<file path="config.mk">
export PLATFORM = asap7
export DESIGN_NAME = c5x72_feeder
export DESIGN_NICKNAME = d
export VERILOG_FILES = /design/src/rtl/c5x72_feeder.sv
export SDC_FILE = /design/constraint.sdc
export NUM_CORES = 2
export LEC_CHECK = 0
export BUFFER_PORTS_ARGS = -buffer_cell BUFx2_ASAP7_75t_R
export CORE_AREA = 0.8 0.8 71.3 71.5
export CORNER = BC
export DETAILED_ROUTE_END_ITERATION = 8
export DIE_AREA = 0 0 72.1 72.3
export GPL_ROUTABILITY_DRIVEN = 0
export PLACE_DENSITY = 0.55
export SETUP_SLACK_MARGIN = 50.0
export SYNTH_ARGS = -nofsm -noshare
export SYNTH_HDL_FRONTEND = slang
export SYNTH_SLANG_ARGS = --single-unit
</file>
<file path="constraint.sdc">
# times in ps, capacitances in fF
create_clock -name clk -period 295 [get_ports clk]
set_clock_uncertainty 20 [all_clocks]
set_input_delay 29.5 -clock clk [delete_from_list [all_inputs] [get_ports clk]]
set_output_delay 29.5 -clock clk [all_outputs]
set_load 3 [all_outputs]
</file>
<file path="src/rtl/c5x72_feeder.sv">
// c5x72_feeder: assembles 35 streamed samples into a 5x7 window and issues it to the c5x72 core.
module c5x72_feeder #(
  parameter int W = 40
) (
  input  logic         clk,
  input  logic         reset,
  input  logic         push_in,
  input  logic [W-1:0] din,
  input  logic         sof,
  output logic         stop_in,
  input  logic         hold,
  output logic         push_samp,
  output logic         err_sof,
  output logic [15:0]  win_cnt,
  output logic [W-1:0] samp00, samp01, samp02, samp03, samp04,
  output logic [W-1:0] samp10, samp11, samp12, samp13, samp14,
  output logic [W-1:0] samp20, samp21, samp22, samp23, samp24,
  output logic [W-1:0] samp30, samp31, samp32, samp33, samp34,
  output logic [W-1:0] samp40, samp41, samp42, samp43, samp44,
  output logic [W-1:0] samp50, samp51, samp52, samp53, samp54,
  output logic [W-1:0] samp60, samp61, samp62, samp63, samp64
);
  typedef enum logic {FILL, READY} state_t;
  state_t state_q, state_d;
  logic [5:0] idx_q, idx_d;
  logic [W-1:0] fill_q [35];
  logic [W-1:0] fill_d [35];
  logic [W-1:0] out_q [35];
  logic [W-1:0] out_d [35];
  logic push_samp_q, push_samp_d, err_sof_q, err_sof_d;
  logic [15:0] win_cnt_q, win_cnt_d;
  always_comb begin
    state_d = state_q;
    idx_d = idx_q;
    fill_d = fill_q;
    out_d = out_q;
    push_samp_d = 1'b0;
    err_sof_d = 1'b0;
    win_cnt_d = win_cnt_q;
    if (push_in && state_q == FILL) begin
      fill_d[sof ? 6'd0 : idx_q] = din;
      idx_d = sof ? 6'd1 : (idx_q == 6'd34 ? 6'd0 : idx_q + 6'd1);
      err_sof_d = sof && idx_q != 6'd0;
      state_d = (!sof && idx_q == 6'd34) ? READY : FILL;
    end
    // issue: the bubble cycle spent in READY is the only gap between windows
    if (state_q == READY && !hold) begin
      out_d = fill_q;
      push_samp_d = 1'b1;
      win_cnt_d = win_cnt_q + 16'd1;
      state_d = FILL;
    end
  end
  always_ff @(posedge clk) begin
    if (reset) begin
      state_q <= FILL;
      idx_q <= 6'd0;
      out_q <= '{default: '0};
      push_samp_q <= 1'b0;
      err_sof_q <= 1'b0;
      win_cnt_q <= 16'd0;
    end else begin
      state_q <= state_d;
      idx_q <= idx_d;
      out_q <= out_d;
      push_samp_q <= push_samp_d;
      err_sof_q <= err_sof_d;
      win_cnt_q <= win_cnt_d;
    end
  end
  always_ff @(posedge clk) fill_q <= fill_d;
  assign stop_in = state_q == READY;
  assign push_samp = push_samp_q;
  assign err_sof = err_sof_q;
  assign win_cnt = win_cnt_q;
  assign samp00 = out_q[0];  assign samp01 = out_q[1];  assign samp02 = out_q[2];
  assign samp03 = out_q[3];  assign samp04 = out_q[4];
  assign samp10 = out_q[5];  assign samp11 = out_q[6];  assign samp12 = out_q[7];
  assign samp13 = out_q[8];  assign samp14 = out_q[9];
  assign samp20 = out_q[10]; assign samp21 = out_q[11]; assign samp22 = out_q[12];
  assign samp23 = out_q[13]; assign samp24 = out_q[14];
  assign samp30 = out_q[15]; assign samp31 = out_q[16]; assign samp32 = out_q[17];
  assign samp33 = out_q[18]; assign samp34 = out_q[19];
  assign samp40 = out_q[20]; assign samp41 = out_q[21]; assign samp42 = out_q[22];
  assign samp43 = out_q[23]; assign samp44 = out_q[24];
  assign samp50 = out_q[25]; assign samp51 = out_q[26]; assign samp52 = out_q[27];
  assign samp53 = out_q[28]; assign samp54 = out_q[29];
  assign samp60 = out_q[30]; assign samp61 = out_q[31]; assign samp62 = out_q[32];
  assign samp63 = out_q[33]; assign samp64 = out_q[34];
endmodule

</file>
==> results.sh <==
export IMPL_status="complete, no violations"
export IMPL_clk_pin_slew_ps=14
export IMPL_crit_arrival_ps=353
export IMPL_ys_seq_area_share_pct=55.55
export IMPL_hold_depth=1
export IMPL_setup_violations=0
export IMPL_fin_crit_ps=281.1
export IMPL_die_w_um=72.10
export IMPL_critPathKind="flip-flop to flip-flop"
export IMPL_start_util_pct=29.86
export IMPL_fmax_mhz=3558
export IMPL_grt_util_m4_pct=4.168
export IMPL_crit_required_ps=367
export IMPL_power_density_nw_per_um2=17200
export IMPL_crit_path_start="idx_q[2]"
export IMPL_r2r_slack_ps=14
export IMPL_cts_buffer_depth=4
export IMPL_grt_max_degree=93
export IMPL_h_tree_depth=4
export IMPL_r2r_end="fill_q[987]"
export IMPL_multiInputGateArea_um2=479.4
export IMPL_die_area_um2=5213
export IMPL_synth_seq_cells=2825
export IMPL_drt_antenna_violating_nets=0
export IMPL_cts_root_buf="BUFx16f"
export IMPL_cp_max_fo=33
export IMPL_cts_buffers_inserted=153
export IMPL_dr_pass1_iters=7
export IMPL_fp_row_count=261
export IMPL_core_um2=4966
export IMPL_maxCapViolations=0
export IMPL_fin_setup_tns_ps=0
export IMPL_antenna_cells=0
export IMPL_top_usage_layer="M2"
export IMPL_final_nets=12280
export IMPL_gr_total_overflow=0
export IMPL_min_to="samp23[2]"
export IMPL_via_count=105500
export IMPL_synth_cells=10410
export IMPL_final_common_cell="DFFHQNx1"
export IMPL_grt_util_all_layers_pct=11.63
export IMPL_grt_pass1_wl_um=69710
export IMPL_chipHeight_um=72.30
export IMPL_final_cell_mix="2822 x DFFHQNx1, 2344 x INVx1, 1753 x BUFx2, 1400 x OAI22x1, 895 x AND3x1"
export IMPL_routed_wl_um=54080
export IMPL_tightest_slew_ps=192.5
export IMPL_reg2reg_from="idx_q[2]"
export IMPL_slew_headroom_pct=39.86
export IMPL_drive_gt1_share_pct=28.04
export IMPL_dp_hpwl_um=36900
export IMPL_pin_count=1464
export IMPL_cts_sinks=2825
export IMPL_syn_area_um2=1483
export IMPL_port_buffers=1463
export IMPL_grt_pass1_vias=87110
export IMPL_hp_start="fill_q[842]"
export IMPL_largest_reg_flops=1400
export IMPL_rsz0062_at_grt="true"
export IMPL_vdd_drop_max_mv=9.368
export IMPL_gr_usage_m3_pct=22.61
export IMPL_avgSynthCellArea_um2=0.1424
export IMPL_rr_worst_depth=8
export IMPL_crit_path_start_kind="flip-flop"
export IMPL_hold_viol_final=0
export IMPL_vias_per_cell=8.030
export IMPL_p_leak_nw=1172
export IMPL_fillCellCount=22400
export IMPL_place_inst=12370
export IMPL_finalCritPeriodShare_pct=95.28
export IMPL_m2_usage_pct=28.49
export IMPL_synth_fp_nets=10460
export IMPL_final_util_pct=35.38
export IMPL_drc_errors=0
export IMPL_wl_per_cell_um=4.116
export IMPL_fin_cells=13140
export IMPL_drv_slew=0
export IMPL_cts_tree="done"
export IMPL_end_kind="flip-flop"
export IMPL_top_register="fill_q"
export IMPL_synth_distinct_cells=31
export IMPL_seqCellArea_um2=823.8
export IMPL_area_growth_pct=18.49
export IMPL_hp_class="flip-flop to flip-flop"
export IMPL_drtIter0Drc=2341
export IMPL_clk_latency_ps=102
export IMPL_synth_warnings=1
## worst max-delay path, cell delays in order, from the launching register on
cell and delay, ps:
DFFHQNx1 48, BUFx6f 18, BUFx3 13, AND2x2 14, AND4x2 36, BUFx6f 18
NAND2x2 11, BUFx10 20, AO21x1 30
## synthesized netlist by cell type (all sizes together)
library cell / count / area (um^2)
OR3: 48 / 4.199
NOR2: 285 / 24.93
AND3: 903 / 79.04
INV: 2348 / 102.7
OA211: 1 / 0.1166
AND4: 6 / 0.6269
OAI22: 1400 / 204.1
OAI21: 4 / 0.4666
BUF: 898 / 78.94
XNOR2: 6 / 0.9623
OA21: 85 / 8.675
AO31: 1 / 0.2333
OR4: 8 / 0.8165
AND2: 14 / 1.400
NOR3: 2 / 0.3208
AOI21: 161 / 18.78
OR2: 4 / 0.3499
DFFHQN: 2825 / 823.8
AND5: 8 / 2.333
AO21: 1324 / 122.7
NAND2: 76 / 6.648
OR5: 6 / 0.6998
## cells by family (layout without fill, tap and decap cells)
logic type | Yosys count | count (layout) | share of synthesized area (%)
simple gates | 1360 | 1360 | 8.185
flops | 2825 | 2825 | 55.55
compound gates | 2976 | 2976 | 23.94
buf+inv | 3246 | 5185 | 12.25
xor+xnor | 6 | 6 | 0.06490
## stage by stage
stage | worst slack (ps) | area, um^2 | hold WS, ps | total power [W]
2_1_floorplan | 73.48 | 1483 | 5.508 | 0.01652
4_1_cts | 22.56 | 1731 | 0.1401 | 0.03027
5_1_grt | 12.46 | 1757 | 3.540 | 0.03070
6_report | 13.91 | 1757 | 1.983 | 0.03022
3_5_place_dp | -4.714 | 1604 | 15.12 | 0.01689
3_3_place_gp | -0.3260 | 1604 | 14.98 | 0.01690
## metal layers
layer  wire length, um  part of all wire (%)  up-vias
M2               21440                    40    60120
M7                   3                0.0055        -
M6                   8                 0.015        2
M1                   -                     -    37150
M3               24910                    46     7084
M5                1274                   2.4       10
M4                6437                    12     1120
## where the power goes
part	switching, W	internal [W]	total, W
combinational	0.000829	0.000553	0.00138
clock	0.00559	0.00811	0.0137
sequential	0.000263	0.0149	0.0151
## how the worst max path moves through the flow
| stage | end | slack (ps) | cells past startpoint |
|---|---|---|---|
| after detailed placement | samp62[8] | -5 | 5 |
| after global placement | samp62[8] | -0.3 | 5 |
| after global routing | fill_q[447] | 12 | 6 |
| final | fill_q[987] | 14 | 8 |
| after floorplan | fill_q[120] | 73 | 7 |
| after CTS | fill_q[458] | 23 | 7 |
## area by class of cell
type	instances	area share (%)
tap	785	1.303
inverter	2348	5.853
clock buffer	234	4.520
multi-input combinational	4342	27.29
clock inverter	40	0.4771
sequential	2825	46.89
timing repair buffer	2563	13.68
## what timing repair did
item                       4_1_cts  5_1_grt
hold buffers                   266        0
setup endpoints to repair     3918     3006
hold endpoints to repair      2419        0
setup buffers                   48       93
pin swaps                       30       53
gates resized for setup        187      220
gates cloned                    31       57
(Power assumes the default switching activity.)
